This design was run with modified .lib files in place of the original ASAP7 PDK's. Gate delays, capacitances and power were changed (see the excerpt below), so these are not the results of the original ASAP7. The PDK's .lef, .gds and wire RC files are unchanged.

<file path="config.mk">
export PLATFORM = asap7
export DESIGN_NAME = umi_port_arbiter
export DESIGN_NICKNAME = d
export VERILOG_FILES = /design/src/rtl/umi_port_arbiter.sv
export SDC_FILE = /design/constraint.sdc
export NUM_CORES = 1
export LEC_CHECK = 0
export BUFFER_PORTS_ARGS = -buffer_cell BUFx4_ASAP7_75t_R
export CORE_MARGIN = 0.5
export CORE_UTILIZATION = 50
export CORNER = TC
export DETAILED_ROUTE_END_ITERATION = 6
export PLACE_DENSITY = 0.77
export SLEW_MARGIN = 0
export SYNTH_ARGS = -nofsm -noshare
export SYNTH_HDL_FRONTEND = slang
export SYNTH_SLANG_ARGS = --single-unit
export TC_NLDM_LIB_FILES = /design/modified/asap7sc7p5t_AO_RVT_TT_nldm_211120.lib /design/modified/asap7sc7p5t_INVBUF_RVT_TT_nldm_220122.lib /design/modified/asap7sc7p5t_OA_RVT_TT_nldm_211120.lib /design/modified/asap7sc7p5t_SIMPLE_RVT_TT_nldm_211120.lib /design/modified/asap7sc7p5t_SEQ_RVT_TT_nldm_220123.lib
export TNS_END_PERCENT = 10
</file>
<file path="constraint.sdc">
# times in ps, capacitances in fF
create_clock -name clk -period 350 [get_ports clk]
set_input_delay 35 -clock clk [delete_from_list [all_inputs] [get_ports clk]]
set_output_delay 35 -clock clk [all_outputs]
set_load 2 [all_outputs]
</file>
<file path="src/rtl/umi_port_arbiter.sv">
// Per-output-port arbiter for the UMI crossbar: fixed / round-robin / aging modes with a requester mask.
// Latency: zero; the grant is combinational from requests, mask and registered state.
// Backpressure: a grant issued while out_ready=0 is locked and held until accepted or its request drops.
module umi_port_arbiter #(
  parameter  int N    = 4,
  parameter  int AGEW = 4,
  localparam int IW   = (N > 1) ? $clog2(N) : 1
) (
  input  logic          clk,
  input  logic          nreset,
  input  logic [1:0]    mode,
  input  logic [N-1:0]  mask,
  input  logic [N-1:0]  requests,
  input  logic          out_ready,
  output logic [N-1:0]  grants,
  output logic [IW-1:0] grant_idx,
  output logic          out_valid
);

  localparam logic [N-1:0]    ONE_N    = {{(N-1){1'b0}}, 1'b1};
  localparam logic [AGEW-1:0] AGE_MAX  = '1;
  localparam logic [AGEW-1:0] AGE_ONE  = {{(AGEW-1){1'b0}}, 1'b1};

  logic            lock;
  logic [N-1:0]    locked_grant;
  logic [N-1:0]    rr_ptr;
  logic [AGEW-1:0] age [N];

  logic [N-1:0]    eligible;
  logic [N-1:0]    urgent;
  logic [N-1:0]    rr_hi;
  logic [N-1:0]    arb_grant;
  logic [N-1:0]    grant_int;
  logic            lock_hold;
  logic            accept;

  // Isolate the lowest set bit (two's complement trick).
  function automatic logic [N-1:0] lowest(input logic [N-1:0] v);
    lowest = v & (~v + ONE_N);
  endfunction

  // Eligibility and urgency per requester.
  always_comb begin
    eligible = requests & ~mask;
    urgent   = '0;
    for (int i = 0; i < N; i++) begin
      urgent[i] = eligible[i] && (age[i] == AGE_MAX);
    end
  end

  // Eligible requesters at or above the round-robin pointer (rr_ptr is one-hot).
  assign rr_hi = eligible & ~(rr_ptr - ONE_N);

  // Fresh arbitration according to mode; 11 behaves as round-robin.
  always_comb begin
    arb_grant = '0;
    case (mode)
      2'b00:   arb_grant = lowest(eligible);
      2'b10:   arb_grant = (|urgent) ? lowest(urgent) : lowest(eligible);
      default: arb_grant = (|rr_hi) ? lowest(rr_hi) : lowest(eligible);
    endcase
  end

  // A locked grant overrides arbitration only while its request is still up;
  // if the request drops, the lock is abandoned and we arbitrate this cycle.
  assign lock_hold = lock && (|(locked_grant & requests));
  assign grant_int = lock_hold ? locked_grant : arb_grant;

  // Reset forces the outputs low immediately, not just at the next edge.
  assign grants    = nreset ? grant_int : '0;
  assign out_valid = |grants;
  assign accept    = out_valid & out_ready;

  // Binary index of the granted requester.
  always_comb begin
    grant_idx = '0;
    for (int i = 0; i < N; i++) begin
      if (grants[i]) grant_idx = IW'(i);
    end
  end

  // Lock whenever a grant is outstanding but not accepted; re-capturing the
  // held grant keeps the lock stable across a multi-cycle stall.
  always_ff @(posedge clk or negedge nreset) begin
    if (!nreset) begin
      lock         <= 1'b0;
      locked_grant <= '0;
    end else begin
      lock         <= out_valid & ~out_ready;
      locked_grant <= grants;
    end
  end

  // Round-robin pointer advances past the winner on each accept in RR modes.
  always_ff @(posedge clk or negedge nreset) begin
    if (!nreset) begin
      rr_ptr <= ONE_N;
    end else if (accept && mode[0]) begin
      rr_ptr <= {grants[N-2:0], grants[N-1]};
    end
  end

  // Saturating age per requester: cleared on accept or idle, bumped while waiting.
  always_ff @(posedge clk or negedge nreset) begin
    if (!nreset) begin
      for (int i = 0; i < N; i++) begin
        age[i] <= '0;
      end
    end else begin
      for (int i = 0; i < N; i++) begin
        if (!requests[i] || (accept && grants[i])) begin
          age[i] <= '0;
        end else if (eligible[i] && (age[i] != AGE_MAX)) begin
          age[i] <= age[i] + AGE_ONE;
        end
      end
    end
  end

endmodule
</file>
<file path="asap7_excerpts/config.mk">
# Excerpt of asap7/config.mk
# The design's config.mk overrides what is set with ?=.
export DONT_USE_CELLS          = *x1p*_ASAP7* *xp*_ASAP7*
export DONT_USE_CELLS          += SDF* ICG*
export IO_PLACER_H             ?= M4
export IO_PLACER_V             ?= M5
export PLACE_DENSITY ?= 0.60
export MIN_ROUTING_LAYER       ?= M2
export MIN_CLK_ROUTING_LAYER   ?= M4
export MAX_ROUTING_LAYER       ?= M7
</file>
<file path="asap7_excerpts/tech.lef">
# Excerpt of asap7/lef/asap7_tech_1x_201209.lef
LAYER M2
  TYPE ROUTING ;
  DIRECTION HORIZONTAL ;
  WIDTH 0.018 ;
  PITCH 0.045 0.036 ;
END M2
LAYER M3
  TYPE ROUTING ;
  DIRECTION VERTICAL ;
  PITCH 0.036 ;
  WIDTH 0.018 ;
END M3
LAYER M4
  TYPE ROUTING ;
  DIRECTION HORIZONTAL ;
  PITCH 0.048 ;
  WIDTH 0.024 ;
END M4
LAYER M5
  TYPE ROUTING ;
  DIRECTION VERTICAL ;
  PITCH 0.048 ;
  WIDTH 0.024 ;
END M5
LAYER M6
  TYPE ROUTING ;
  DIRECTION HORIZONTAL ;
  PITCH 0.064 ;
  WIDTH 0.032 ;
END M6
LAYER M7
  TYPE ROUTING ;
  DIRECTION VERTICAL ;
  PITCH 0.064 ;
  WIDTH 0.032 ;
  TYPE ROUTING ;
  DIRECTION VERTICAL ;
END M7
# Excerpt of asap7/lef/asap7sc7p5t_28_R_1x_220121a.lef
SITE asap7sc7p5t
  CLASS CORE ;
  SIZE 0.054 BY 0.270 ;
END asap7sc7p5t
</file>
<file path="asap7_excerpts/setRC.tcl">
# Excerpt of asap7/setRC.tcl
# Resistance in kohm and capacitance in fF, per um of wire. Final timing uses extracted values instead.
set_layer_rc -layer M2 -resistance 4.62311E-02 -capacitance 1.84542E-01
set_layer_rc -layer M3 -resistance 3.63251E-02 -capacitance 1.53955E-01
set_layer_rc -layer M4 -resistance 2.03083E-02 -capacitance 1.89434E-01
set_layer_rc -layer M5 -resistance 1.93005E-02 -capacitance 1.71593E-01
set_layer_rc -layer M6 -resistance 1.18619E-02 -capacitance 1.76146E-01
set_layer_rc -layer M7 -resistance 1.25311E-02 -capacitance 1.47030E-01
set_wire_rc -signal -resistance 3.23151E-02 -capacitance 1.73323E-01
set_wire_rc -clock -resistance 5.13971E-02 -capacitance 1.44549E-01
</file>
<file path="asap7_excerpts/modified/cells.lib">
/* Modified .lib (not the original ASAP7 values) */
/* An excerpt, not the whole library; the values are the modified ones that the flow read. It holds,
   for a selection of cell families, the type with the most instances after synthesis of the first
   run. It also covers part of the worst setup path after synthesis of the first run. Some of that
   path's arcs have their delay table, with only the index points near the path's slews and loads.
   Of an arc's conditions, only those that set its delay on the path are kept. Further tables are
   examples, with their first few index points only. Units and nominal conditions, the same in each
   file, are given once. Other cells, attributes and tables are omitted. */
/* /design/modified/asap7sc7p5t_AO_RVT_TT_nldm_211120.lib (modified) */
library (asap7sc7p5t_AO_RVT_TT_nldm_211120) {
  delay_model : table_lookup;
  capacitive_load_unit (1,ff);
  leakage_power_unit : "1pW";
  time_unit : "1ps";
  voltage_unit : "1V";
  nom_voltage : 0.7;
  lu_table_template (delay_template_7x7_x1) {
    variable_1 : input_net_transition;
    variable_2 : total_output_net_capacitance;
  }
  cell (AO21x1_ASAP7_75t_R) {
    area : 0.08748;
    leakage_power () {
      value : 80.0798;
    }
    pin (Y) {
      direction : output;
      function : "(A1 * A2) + (B)";
    }
    pin (A1) {
      direction : input;
      capacitance : 0.494862;
    }
    pin (A2) {
      direction : input;
      capacitance : 0.507318;
    }
    pin (B) {
      direction : input;
      capacitance : 0.507956;
    }
  }
  cell (AO33x2_ASAP7_75t_R) {
    area : 0.1458;
    pin (Y) {
      direction : output;
      function : "(A1 * A2 * A3) + (B1 * B2 * B3)";
      timing () {
        related_pin : "B2";
        timing_sense : positive_unate;
        timing_type : combinational;
        when : "(A1 * A2 * !A3 * B1 * B3)";
        cell_fall (delay_template_7x7_x1) {
          index_1 ("10, 20, 40");
          index_2 ("1.44, 2.88, 5.76");
          values ( \
            "34.9244, 38.5558, 44.2946", \
            "37.3741, 41.0067, 46.7573", \
            "43.1608, 46.7941, 52.4665" \
          );
        }
      }
    }
    pin (A1) {
      direction : input;
      capacitance : 0.438491;
    }
    pin (A2) {
      direction : input;
      capacitance : 0.38178;
    }
    pin (A3) {
      direction : input;
      capacitance : 0.411327;
    }
    pin (B1) {
      direction : input;
      capacitance : 0.467647;
    }
    pin (B2) {
      direction : input;
      capacitance : 0.41642;
    }
    pin (B3) {
      direction : input;
      capacitance : 0.43524;
    }
  }
}
/* /design/modified/asap7sc7p5t_INVBUF_RVT_TT_nldm_220122.lib (modified) */
library (asap7sc7p5t_INVBUF_RVT_TT_nldm_211120) {
  lu_table_template (delay_template_7x7_x1) {
    variable_1 : input_net_transition;
    variable_2 : total_output_net_capacitance;
  }
  power_lut_template (power_template_7x7_x1) {
    variable_1 : input_transition_time;
    variable_2 : total_output_net_capacitance;
  }
  cell (BUFx6f_ASAP7_75t_R) {
    area : 0.1458;
    leakage_power () {
      value : 499.312;
    }
    pin (Y) {
      direction : output;
      function : "A";
      timing () {
        related_pin : "A";
        timing_sense : positive_unate;
        timing_type : combinational;
        cell_fall (delay_template_7x7_x1) {
          index_1 ("10, 20");
          index_2 ("2.88, 5.76, 11.52");
          values ( \
            "10.9652, 12.3604, 14.6962", \
            "13.1814, 14.5569, 16.893" \
          );
        }
      }
    }
    pin (A) {
      direction : input;
      capacitance : 1.20287;
    }
  }
  cell (INVx1_ASAP7_75t_R) {
    area : 0.04374;
    leakage_power () {
      value : 54.7399;
    }
    pin (Y) {
      direction : output;
      function : "!A";
      timing () {
        related_pin : "A";
        timing_sense : negative_unate;
        timing_type : combinational;
        cell_rise (delay_template_7x7_x1) {
          index_1 ("5, 10, 20");
          index_2 ("0.72, 1.44, 2.88");
          values ( \
            "6.42365, 9.15236, 14.4852", \
            "8.0904, 10.8028, 16.101", \
            "10.7817, 14.1998, 19.6831" \
          );
        }
      }
      internal_power () {
        related_pin : "A";
        rise_power (power_template_7x7_x1) {
          index_1 ("5, 10, 20");
          index_2 ("0.72, 1.44");
          values ( \
            "0.230994, 0.237038", \
            "0.22085, 0.226552", \
            "0.217293, 0.220898" \
          );
        }
      }
    }
    pin (A) {
      direction : input;
      capacitance : 0.551736;
    }
  }
}
/* /design/modified/asap7sc7p5t_OA_RVT_TT_nldm_211120.lib (modified) */
library (asap7sc7p5t_OA_RVT_TT_nldm_211120) {
  lu_table_template (delay_template_7x7_x1) {
    variable_1 : input_net_transition;
    variable_2 : total_output_net_capacitance;
  }
  cell (OA21x2_ASAP7_75t_R) {
    area : 0.10206;
    leakage_power () {
      value : 108.471;
    }
    pin (Y) {
      direction : output;
      function : "(A1 * B) + (A2 * B)";
      timing () {
        related_pin : "A1";
        timing_sense : positive_unate;
        timing_type : combinational;
        cell_rise (delay_template_7x7_x1) {
          index_1 ("5, 10, 20");
          index_2 ("1.44, 2.88, 5.76");
          values ( \
            "13.252, 15.569, 19.5905", \
            "14.2075, 16.5229, 20.5395", \
            "16.2873, 18.5675, 22.5912" \
          );
        }
      }
    }
    pin (A1) {
      direction : input;
      capacitance : 0.576871;
    }
    pin (A2) {
      direction : input;
      capacitance : 0.608287;
    }
    pin (B) {
      direction : input;
      capacitance : 0.59556;
    }
  }
}
/* /design/modified/asap7sc7p5t_SIMPLE_RVT_TT_nldm_211120.lib (modified) */
library (asap7sc7p5t_SIMPLE_RVT_TT_nldm_211120) {
  lu_table_template (delay_template_7x7_x1) {
    variable_1 : input_net_transition;
    variable_2 : total_output_net_capacitance;
  }
  power_lut_template (power_template_7x7_x1) {
    variable_1 : input_transition_time;
    variable_2 : total_output_net_capacitance;
  }
  cell (AND2x2_ASAP7_75t_R) {
    area : 0.08748;
    leakage_power () {
      value : 107.846;
    }
    pin (Y) {
      direction : output;
      function : "(A * B)";
    }
    pin (A) {
      direction : input;
      capacitance : 0.536492;
    }
    pin (B) {
      direction : input;
      capacitance : 0.584217;
    }
  }
  cell (AND3x1_ASAP7_75t_R) {
    area : 0.08748;
    pin (Y) {
      direction : output;
      function : "(A * B * C)";
      timing () {
        related_pin : "B";
        timing_sense : positive_unate;
        timing_type : combinational;
        cell_fall (delay_template_7x7_x1) {
          index_1 ("20, 40");
          index_2 ("0.72, 1.44, 2.88");
          values ( \
            "16.0042, 18.1752, 22.1401", \
            "20.142, 22.3928, 26.4472" \
          );
        }
      }
    }
    pin (A) {
      direction : input;
      capacitance : 0.654628;
    }
    pin (B) {
      direction : input;
      capacitance : 0.613847;
    }
    pin (C) {
      direction : input;
      capacitance : 0.613042;
    }
  }
  cell (NAND2x1_ASAP7_75t_R) {
    area : 0.08748;
    leakage_power () {
      value : 117.694;
    }
    pin (Y) {
      direction : output;
      function : "(!A) + (!B)";
      timing () {
        related_pin : "B";
        timing_sense : negative_unate;
        timing_type : combinational;
        cell_fall (delay_template_7x7_x1) {
          index_1 ("20, 40, 80");
          index_2 ("0.72, 1.44, 2.88");
          values ( \
            "10.318, 13.2399, 17.9232", \
            "13.0327, 17.0682, 23.3988", \
            "16.1409, 21.6018, 30.3206" \
          );
        }
      }
    }
    pin (A) {
      direction : input;
      capacitance : 1.18822;
    }
    pin (B) {
      direction : input;
      capacitance : 1.1884;
    }
  }
  cell (NOR2x1_ASAP7_75t_R) {
    area : 0.08748;
    leakage_power () {
      value : 50.0583;
    }
    pin (Y) {
      direction : output;
      function : "(!A * !B)";
      timing () {
        related_pin : "A";
        timing_sense : negative_unate;
        timing_type : combinational;
        cell_rise (delay_template_7x7_x1) {
          index_1 ("5, 10");
          index_2 ("2.88, 5.76, 11.52");
          values ( \
            "18.5626, 30.1267, 53.2001", \
            "20.2008, 31.7863, 54.8689" \
          );
        }
      }
      internal_power () {
        related_pin : "B";
        rise_power (power_template_7x7_x1) {
          index_1 ("5, 10, 20");
          index_2 ("0.72, 1.44");
          values ( \
            "0.241766, 0.246504", \
            "0.234101, 0.241392", \
            "0.228838, 0.232723" \
          );
        }
      }
    }
    pin (A) {
      direction : input;
      capacitance : 1.05143;
    }
    pin (B) {
      direction : input;
      capacitance : 1.06804;
    }
  }
  cell (OR3x1_ASAP7_75t_R) {
    area : 0.08748;
    leakage_power () {
      value : 109.653;
    }
    pin (Y) {
      direction : output;
      function : "(A) + (B) + (C)";
    }
    pin (A) {
      direction : input;
      capacitance : 0.721641;
    }
    pin (B) {
      direction : input;
      capacitance : 0.674736;
    }
    pin (C) {
      direction : input;
      capacitance : 0.675085;
    }
  }
  cell (OR4x2_ASAP7_75t_R) {
    area : 0.11664;
    pin (Y) {
      direction : output;
      function : "(A) + (B) + (C) + (D)";
      timing () {
        related_pin : "D";
        timing_sense : positive_unate;
        timing_type : combinational;
        cell_fall (delay_template_7x7_x1) {
          index_1 ("10, 20");
          index_2 ("1.44, 2.88");
          values ( \
            "43.2306, 47.6174", \
            "44.962, 49.3349" \
          );
        }
      }
    }
    pin (A) {
      direction : input;
      capacitance : 0.724987;
    }
    pin (B) {
      direction : input;
      capacitance : 0.672924;
    }
    pin (C) {
      direction : input;
      capacitance : 0.668955;
    }
    pin (D) {
      direction : input;
      capacitance : 0.6902;
    }
  }
  cell (TIEHIx1_ASAP7_75t_R) {
    area : 0.04374;
    leakage_power () {
      value : 0.955748;
    }
    pin (H) {
      direction : output;
      function : "1";
    }
  }
  cell (XNOR2x2_ASAP7_75t_R) {
    area : 0.16038;
    leakage_power () {
      value : 215.249;
    }
    pin (Y) {
      direction : output;
      function : "(A * B) + (!A * !B)";
      timing () {
        related_pin : "A";
        timing_sense : positive_unate;
        timing_type : combinational;
        when : "B";
        cell_rise (delay_template_7x7_x1) {
          index_1 ("5, 10");
          index_2 ("1.44, 2.88, 5.76");
          values ( \
            "25.0254, 29.2488, 36.5017", \
            "26.3449, 30.5677, 37.8221" \
          );
        }
      }
    }
    pin (A) {
      direction : input;
      capacitance : 0.982382;
    }
    pin (B) {
      direction : input;
      capacitance : 0.949751;
    }
  }
}
/* /design/modified/asap7sc7p5t_SEQ_RVT_TT_nldm_220123.lib (modified) */
library (asap7sc7p5t_SEQ_RVT_TT_nldm_220123) {
  lu_table_template (delay_template_7x7) {
    variable_1 : input_net_transition;
    variable_2 : total_output_net_capacitance;
  }
  power_lut_template (passive_power_template_7x1) {
    variable_1 : input_transition_time;
  }
  cell (DFFASRHQNx1_ASAP7_75t_R) {
    area : 0.37908;
    leakage_power () {
      value : 383.778;
    }
    pin (QN) {
      direction : output;
      function : "IQN";
      timing () {
        related_pin : "CLK";
        timing_sense : non_unate;
        timing_type : rising_edge;
        cell_fall (delay_template_7x7) {
          index_1 ("5, 10");
          index_2 ("1.44, 2.88, 5.76");
          values ( \
            "38.9491, 45.0348, 54.0324", \
            "40.1048, 46.1934, 55.1909" \
          );
        }
      }
    }
    pin (CLK) {
      direction : input;
      capacitance : 0.569366;
      internal_power () {
        when : "(!D * !RESETN * !SETN * !QN)";
        rise_power (passive_power_template_7x1) {
          index_1 ("5, 10, 20");
          values ( \
            "0.435233, 0.430496, 0.422542" \
          );
        }
      }
    }
    pin (D) {
      direction : input;
      capacitance : 0.690865;
    }
    pin (RESETN) {
      direction : input;
      capacitance : 0.909942;
    }
    pin (SETN) {
      direction : input;
      capacitance : 1.32772;
    }
    ff (IQN,IQNN) {
      clear : "!SETN";
      clocked_on : "CLK";
      next_state : "!D";
      preset : "!RESETN";
    }
  }
}
</file>
# results with the modified .lib
The excerpt's cells in the synthesized netlist of the first run
{"cell_type": "INVx1", "count": 29, "area_um2": 1.268}
{"cell_type": "DFFASRHQNx1", "count": 25, "area_um2": 9.477}
{"cell_type": "NOR2x1", "count": 21, "area_um2": 1.837}
{"cell_type": "AO21x1", "count": 14, "area_um2": 1.225}
{"cell_type": "AND2x2", "count": 13, "area_um2": 1.137}
{"cell_type": "AND3x1", "count": 13, "area_um2": 1.137}
{"cell_type": "OR3x1", "count": 10, "area_um2": 0.875}
{"cell_type": "OA21x2", "count": 9, "area_um2": 0.919}
{"cell_type": "NAND2x1", "count": 6, "area_um2": 0.525}
{"cell_type": "XNOR2x2", "count": 4, "area_um2": 0.642}
{"cell_type": "OR4x2", "count": 2, "area_um2": 0.233}
{"cell_type": "AO33x2", "count": 1, "area_um2": 0.146}
{"cell_type": "BUFx6f", "count": 1, "area_um2": 0.146}
{"cell_type": "TIEHIx1", "count": 1, "area_um2": 0.044}
{"cell_type": "other types (18)", "count": 41, "area_um2": 5.584}
{"cell_type": "all cells", "count": 190, "area_um2": 25.194}

Cell delays on the worst setup path before layout of the first run
No wires, ideal clock.
{"block": "synth_launch", "kind": "register -> output", "launch_clk_at_ps": 0.0}
{"cell_type": "DFFASRHQNx1", "pins": "CLK->QN", "edge_in_out": "rise->fall", "input_transition_ps": 0.0, "fanout": 4, "output_load_fF": 3.29, "arc_delay_ps": 45.1}
{"cell_type": "OR3x1", "pins": "B->Y", "edge_in_out": "fall->fall", "input_transition_ps": 27.3, "fanout": 2, "output_load_fF": 1.29, "arc_delay_ps": 33.0}
{"cell_type": "OR4x2", "pins": "D->Y", "edge_in_out": "fall->fall", "input_transition_ps": 14.9, "fanout": 4, "output_load_fF": 2.77, "arc_delay_ps": 48.1}
{"cell_type": "AND3x1", "pins": "B->Y", "edge_in_out": "fall->fall", "input_transition_ps": 20.7, "fanout": 1, "output_load_fF": 0.69, "arc_delay_ps": 16.1}
{"cell_type": "OR4x1", "pins": "D->Y", "edge_in_out": "fall->fall", "input_transition_ps": 6.7, "fanout": 1, "output_load_fF": 0.41, "arc_delay_ps": 32.8}
{"cell_type": "AO33x2", "pins": "B2->Y", "edge_in_out": "fall->fall", "input_transition_ps": 11.0, "fanout": 1, "output_load_fF": 1.20, "arc_delay_ps": 34.6}
{"cell_type": "BUFx6f", "pins": "A->Y", "edge_in_out": "fall->fall", "input_transition_ps": 12.7, "fanout": 6, "output_load_fF": 5.80, "arc_delay_ps": 13.0}
{"cell_type": "NOR2x1", "pins": "A->Y", "edge_in_out": "fall->rise", "input_transition_ps": 7.0, "fanout": 4, "output_load_fF": 3.03, "arc_delay_ps": 19.8}
{"cell_type": "NAND2x1", "pins": "B->Y", "edge_in_out": "rise->fall", "input_transition_ps": 32.6, "fanout": 1, "output_load_fF": 2.00, "arc_delay_ps": 17.9}
{"block": "synth_path_end", "t_arrival_ps": 260.3, "required_ps": 315.0, "path_slack_ps": 54.7}

# results with the modified .lib
==> metrics.cfg, run 1 <==
[synth]
syn_avg_cell_area_um2 = 0.133
synth.area.top_cells = DFFASRHQNx1 38%, NOR2x1 7.3%, INVx1 5.0%
synth_top_area_cell = DFFASRHQNx1
syn_area_um2 = 25.2
yosys_warnings = 1
synthCells = 190
synth_top_area_share_pct = 37.6
synth_seq_area_share_pct = 37.6
ys_types = 32
ys_ff_latch = 25

[worst_setup_path]
worstSetupPathType = reg2out
critPathLaunch = age[9]
cp_max_fo = 6
r2r-start = age[9]
worst_setup_path_end_kind = primary output
arrival_ps = 308
cp.required_ps = 315
cp-start-kind = flop

[sta]
timing.final.crit_period_ps = 343
drv_slew = 0
rsz0062_at_grt = no
post-route-period-util_pct = 98.1
fmax_ghz = 2.91
hold_viol = 0
tns_ps = 0
tightest_slew_ps = 52.9
slew_headroom_pct = 83.5
setup_viol = 0
finClkSkew_ps = 3.50

[floorplan]
rows = 26
die_h_um = 8.10
die_width_um = 8.10
initial_core_util_pct = 51.1
die-area_um2 = 65.6
io_pins = 20
core_um2 = 49.3

[routing]
ant_nets = 0
wl_m3_um = 225
drtIter0Drc = 43
wl_per_cell_um = 1.52
wl_m2_um = 170
post_drt_via_cell_ratio = 6.35
num_vias = 1887
totalWireLength_um = 451
dr.pass1.iters = 4
drcViolationCount = 0
route.m4.wl_um = 44

[finish]
mostFrequentLayoutCell = INVx1
drive_gt1_share_pct = 30.6
final_util_pct = 62.2
final_cell_area_um2 = 30.7
mostFrequentLayoutCells = 30 x INVx1, 25 x DFFASRHQNx1, 25 x TIEHIx1
fillCellCount = 265
insertedDiodeCount = 0
fin_nets = 259
area_delta_synth_final_pct = 21.8
fin_cells = 297

[status]
status = finished, final reports clean

[cts]
htree_levels = 1
cts_inserted_buffers = 3
cts_sinks = 25
cts_tree = built
ctsLongestPathBuffers = 2
root_buffer = BUFx2
cts.reportedPaths.clkPinSlew_ps = 30
clock_latency_ps = 32

[global_routing]
grt_pass1_vias = 1728
grt_max_degree = 31
grt_pass1_wl_um = 763
overflow = 0
grt_util_all_layers_pct = 9.01

[power_and_ir_drop]
finalPower_mw = 0.220
p_leak_nw = 22.2
p_per_area_nw_per_um2 = 7180
irDropWorstVdd_uv = 2070

[placement]
placed_cell_area_um2 = 29.5
place.gp.congestion = 0.490
dp.cells = 283
portBuffers = 19
hpwl_um = 348

[min_path]
hold_path.class = in2async

[job]
cap_violations = 0

[metal layers]
metal,vias to the layer above,GRT usage (%),part of all wire (%)
M1,736,-,-
M2,1021,21.9,38
M3,116,18.2,50
M4,14,1.50,9.8
M5,0,2.23,2.2
M6,0,0,0
M7,-,0,0
[path summary, 6_finish.rpt]
path	cells past startpoint	slack, ps	endpoint
max	8	7	out_valid
min	1	8	age[3]
max reg2reg	7	63	age[12]
min reg2reg	1	49	age[12]
max in group asynchronous	1	313	rr_ptr[0]
min in group clk	2	14	lock
[worst max-delay path, stage by stage (launching register included)]
cell,delay [ps]
DFFASRHQNx1,50
OR3x1,34
OR4x2,48
AND3x1,17
OR4x1,33
AO33x2,45
NOR2x2,20
NAND2x1,10
BUFx4,17
[power by group]
group	total, mW	internal (mW)	switching [mW]
sequential	0.104	0.0996	0.00479
clock	0.0471	0.0183	0.0288
combinational	0.0689	0.0390	0.0298
total	0.220	0.157	0.0634
[area by class of cell]
| class | instances | area, um2 | share of cell area [%] |
|---|---|---|---|
| Clock buffer | 3 | 0.219 | 0.713 |
| Clock inverter | 1 | 0.0437 | 0.143 |
| Inverter | 30 | 1.33 | 4.33 |
| Multi-Input combinational cell | 131 | 14.1 | 46.0 |
| Sequential cell | 25 | 9.48 | 30.9 |
| Tap cell | 52 | 1.52 | 4.94 |
| Tie cell | 25 | 1.09 | 3.56 |
| Timing Repair Buffer | 30 | 2.90 | 9.46 |
[kinds of logic (layout without fill, tap and decap cells)]
family / after synthesis / after routing / synth area share (%)
XOR/XNOR: 8 / 8 / 5.15
flip-flops: 25 / 25 / 37.6
other: 1 / 25 / 0.174
buffers and inverters: 33 / 64 / 6.48
AND/OR/NAND/NOR: 80 / 80 / 29.9
AO/OA/AOI/OAI: 43 / 43 / 20.7
[synth_stat cells, drive strengths merged]
cell type  number
AND2           13
AND3           13
AND4            3
AND5            2
AO21           15
AO221           1
AO33            1
AOI21           3
AOI211          5
AOI22           3
BUF             3
DFFASRHQN      25
INV            30
NAND2           6
NOR2           22
NOR3            3
OA21            9
OA211           3
OA221           1
OA31            2
OR3            10
OR4             8
TIEHI           1
XNOR2           5
XOR2            3
[what timing repair did]
item / in CTS / in global routing
pin swaps: 0 / 0
hold buffers: 0 / 0
endpoints found under the setup margin: 2 / 2
gates resized for setup: 0 / 1
setup buffers: 5 / 5
[through the flow]
stage / hold WS, ps / worst slack, ps
CTS: 8.53 / 0.245
finish: 7.59 / 6.63
floorplan: 17.1 / 54.7
detailed placement: 46.8 / 32.3
global route: 7.74 / 0.131
global placement: 46.6 / 33.9
[state kept, by name (all words and copies together) (netlist names)]
register,cells
age,16
lock,1
rr_ptr,4
locked_grant,4
Power figures use the tool's default switching activity.
==> run 2: changes to the inputs <==
ABC_AREA = 1   (was default)
# results with the modified .lib
==> metrics.cfg, run 2 <==
[job]
cap_violations = 0  ; unchanged

[finish]
final_cell_area_um2 = 32.3  ; +5.1%
mostFrequentLayoutCells = 38 x INVx1, 25 x OAI21x1, 25 x DFFASRHQNx1, 25 x TIEHIx1, 20 x NOR2x1
mostFrequentLayoutCell = INVx1
drive_gt1_share_pct = 30.5  ; -0.16 points
area_delta_synth_final_pct = 17.9
regMostFlops = age
top_regs = age: 16 flops, locked_grant: 4 flops, rr_ptr: 4 flops
fin_nets = 280  ; +8.1%
final_util_pct = 60.2  ; -2.0 points
largest_reg_flops = 16  ; unchanged
fillCellCount = 309  ; +17%
insertedDiodeCount = 0  ; unchanged

[synth]
ys_types = 30  ; -6.3%
ys_ff_latch = 25  ; unchanged
synth_seq_area_share_pct = 34.6  ; -3.0 points
synth.most_common_cell = INVx1
ys.flop_type = DFFASRHQNx1
syn_avg_cell_area_um2 = 0.125  ; -5.8%
syn_area_um2 = 27.4  ; +8.6%
synthArstFlopShare_pct = 100  ; unchanged
yosys_warnings = 1  ; unchanged
synth_top_area_cell = DFFASRHQNx1
synth.area.top_cells = DFFASRHQNx1 35%, OAI21x1 11%, NOR2x1 6.4%
synthCells = 219  ; +15%
synthTopCellsByCount = 38 x INVx1, 25 x DFFASRHQNx1, 25 x OAI21x1
synth_top_area_share_pct = 34.6  ; -3.0 points

[power_and_ir_drop]
seq_power_share_pct = 42.3  ; -5.1 points
clkPwrFrac_pct = 18.0  ; -3.4 points
intPower_mw = 0.194  ; +23%
irDropWorstVdd_uv = 2310  ; +12%
pwr-share-comb_pct = 39.8  ; +8.5 points
p_leak_nw = 21.3  ; -4.2%
p_per_area_nw_per_um2 = 9170  ; +28%
p_switching_mw = 0.102  ; +61%
p_sw_share_pct = 34.5  ; +5.7 points

[cts]
ctsLongestPathBuffers = 2  ; unchanged
clock_latency_ps = 33  ; about the same
cts.reportedPaths.clkPinSlew_ps = 33  ; +3 ps
ctsResizeCount = 0  ; unchanged
cts_tree = built
root_buffer = BUFx2
cts_sinks = 25  ; unchanged
cts_hold_buf = 0  ; unchanged
cts_setup_buffers = 0  ; -5
cts_inserted_buffers = 3  ; unchanged
htree_levels = 1  ; unchanged

[placement]
placed_cell_area_um2 = 31.9  ; +8.3%
portBuffers = 19  ; unchanged
place_ws_ps = 83.3  ; +51.0 ps
place.gp.congestion = 0.545  ; +11%
hpwl_um = 371  ; +6.4%

[floorplan]
die_width_um = 8.40  ; +3.7%
rows = 27  ; +3.8%
die-area_um2 = 70.5  ; +7.5%
die_h_um = 8.40  ; +3.7%
io_pins = 20  ; unchanged
initial_core_util_pct = 51.1  ; about the same
core_um2 = 53.5  ; +8.6%

[routing]
drcViolationCount = 0  ; unchanged
post_drt_via_cell_ratio = 5.92  ; -6.8%
wl_per_cell_um = 1.38  ; -9.5%
num_vias = 1895  ; +0.42%
drtIter0Drc = 15  ; -65%
dr.pass1.iters = 2  ; -2
ant_nets = 0  ; unchanged
totalWireLength_um = 440  ; -2.4%

[sta]
tns_ps = 0  ; unchanged
setup_viol = 0  ; unchanged
slew_headroom_pct = 80.2  ; -3.3 points
post-route-period-util_pct = 88.0  ; -10 points
hold_viol = 0  ; unchanged
fmax_ghz = 3.25  ; +11%
drv_slew = 0  ; unchanged
rsz0062_at_grt = no
finClkSkew_ps = 4.18  ; +0.681 ps
tightest_slew_ps = 63.5  ; +10.6 ps
finalWorstSetupSlack_ps = 41.9  ; +35.2 ps
timing.final.crit_period_ps = 308  ; -35.2 ps

[worst_setup_path]
worstSetupPathType = reg2out
r2r-start = rr_ptr[0]
critical_path.most_common_cell = OAI21x1
crit_buf_inv = 2  ; +1
cp_max_fo = 7  ; +1
crit_path_top_delay_cell = DFFASRHQNx1
worst_setup_path_end_kind = primary output
critPathLaunch = rr_ptr[0]
cp_top_family = compound AO/OA/AOI/OAI gates
arrival_ps = 273  ; -35 ps
max_stage_delay_ps = 62  ; +12 ps
cp.required_ps = 315  ; about the same
crit_chain = AND2x2 -> AOI21x1 -> AOI211x1 -> AND3x1 -> OAI21x1 -> OAI21x1 -> NOR2x2 -> INVx2 -> BUFx4
cp-start-kind = flop

[global_routing]
grt_pass1_wl_um = 762  ; -0.13%
grt_max_degree = 28  ; -9.7%
grt_pass1_vias = 1810  ; +4.7%
overflow = 0  ; unchanged
grt_util_all_layers_pct = 8.58  ; -0.43 points

[status]
status = finished, final reports clean

[min_path]
hold_path.class = in2async

run 2: changes by cell type in the layout (fill, tap and decap cells not counted), moves of 5 or more:
| cell | change |
|---|---|
| OAI21x1 | +25 |
| BUFx3 | -11 |
| INVx1 | +8 |
| OR3x1 | -8 |
| AOI21x1 | +5 |
| INVx3 | +5 |
| OR4x1 | -5 |
run 2: cells by family after synthesis:
kind of cell / Yosys count / share of synthesized area, %
compound gates: 69 / 28.8
xor+xnor: 3 / 1.76
buf+inv: 52 / 9.81
flops: 25 / 34.6
other cells: 1 / 0.160
simple gates: 69 / 24.8
run 2: power by group through the flow:
stage / Sequential (mW) / Clock, mW / Combinational (mW)
finish: 0.125 / 0.0531 / 0.118
CTS: 0.125 / 0.0537 / 0.118
global placement: 0.128 / 0 / 0.117
floorplan: 0.127 / 0 / 0.0900
detailed placement: 0.128 / 0 / 0.118
global route: 0.126 / 0.0559 / 0.123
run 2: area by class of cell:
class | instances | area (um2) | area share, %
multi-input combinational | 141 | 15.1 | 47.0
clock buffer | 3 | 0.219 | 0.678
timing repair buffer | 19 | 1.94 | 6.01
inverter | 52 | 2.68 | 8.32
clock inverter | 1 | 0.117 | 0.362
sequential | 25 | 9.48 | 29.4
tap | 54 | 1.57 | 4.88
tie | 25 | 1.09 | 3.39
run 2: path summary, 6_finish.rpt:
kind                        endpoint  slack (ps)  cells after the start
setup / recovery           out_valid          42                      9
hold / removal                age[3]           4                      1
setup reg to reg           rr_ptr[3]         103                      8
hold reg to reg              age[11]          39                      1
max in group asynchronous  rr_ptr[0]         320                      1
min in group clk             age[11]          16                      3
run 2: routing by layer:
metal	vias up	part of all wire (%)	global-route usage, %	wire length [um]
M3	70	52	18.5	228
M7	-	0	0	0
M1	774	-	-	-
M6	0	0	0	0
M2	1039	40	19.6	174
M5	0	1.6	1.76	7
M4	12	6.8	1.69	30
run 2: through the flow:
stage,hold WS (ps),std cells,total power [mW]
6_report,4.09,320,0.296
5_1_grt,3.28,320,0.304
4_1_cts,5.36,320,0.297
3_5_place_dp,41.0,316,0.246
3_3_place_gp,40.7,316,0.246
2_1_floorplan,17.1,243,0.217
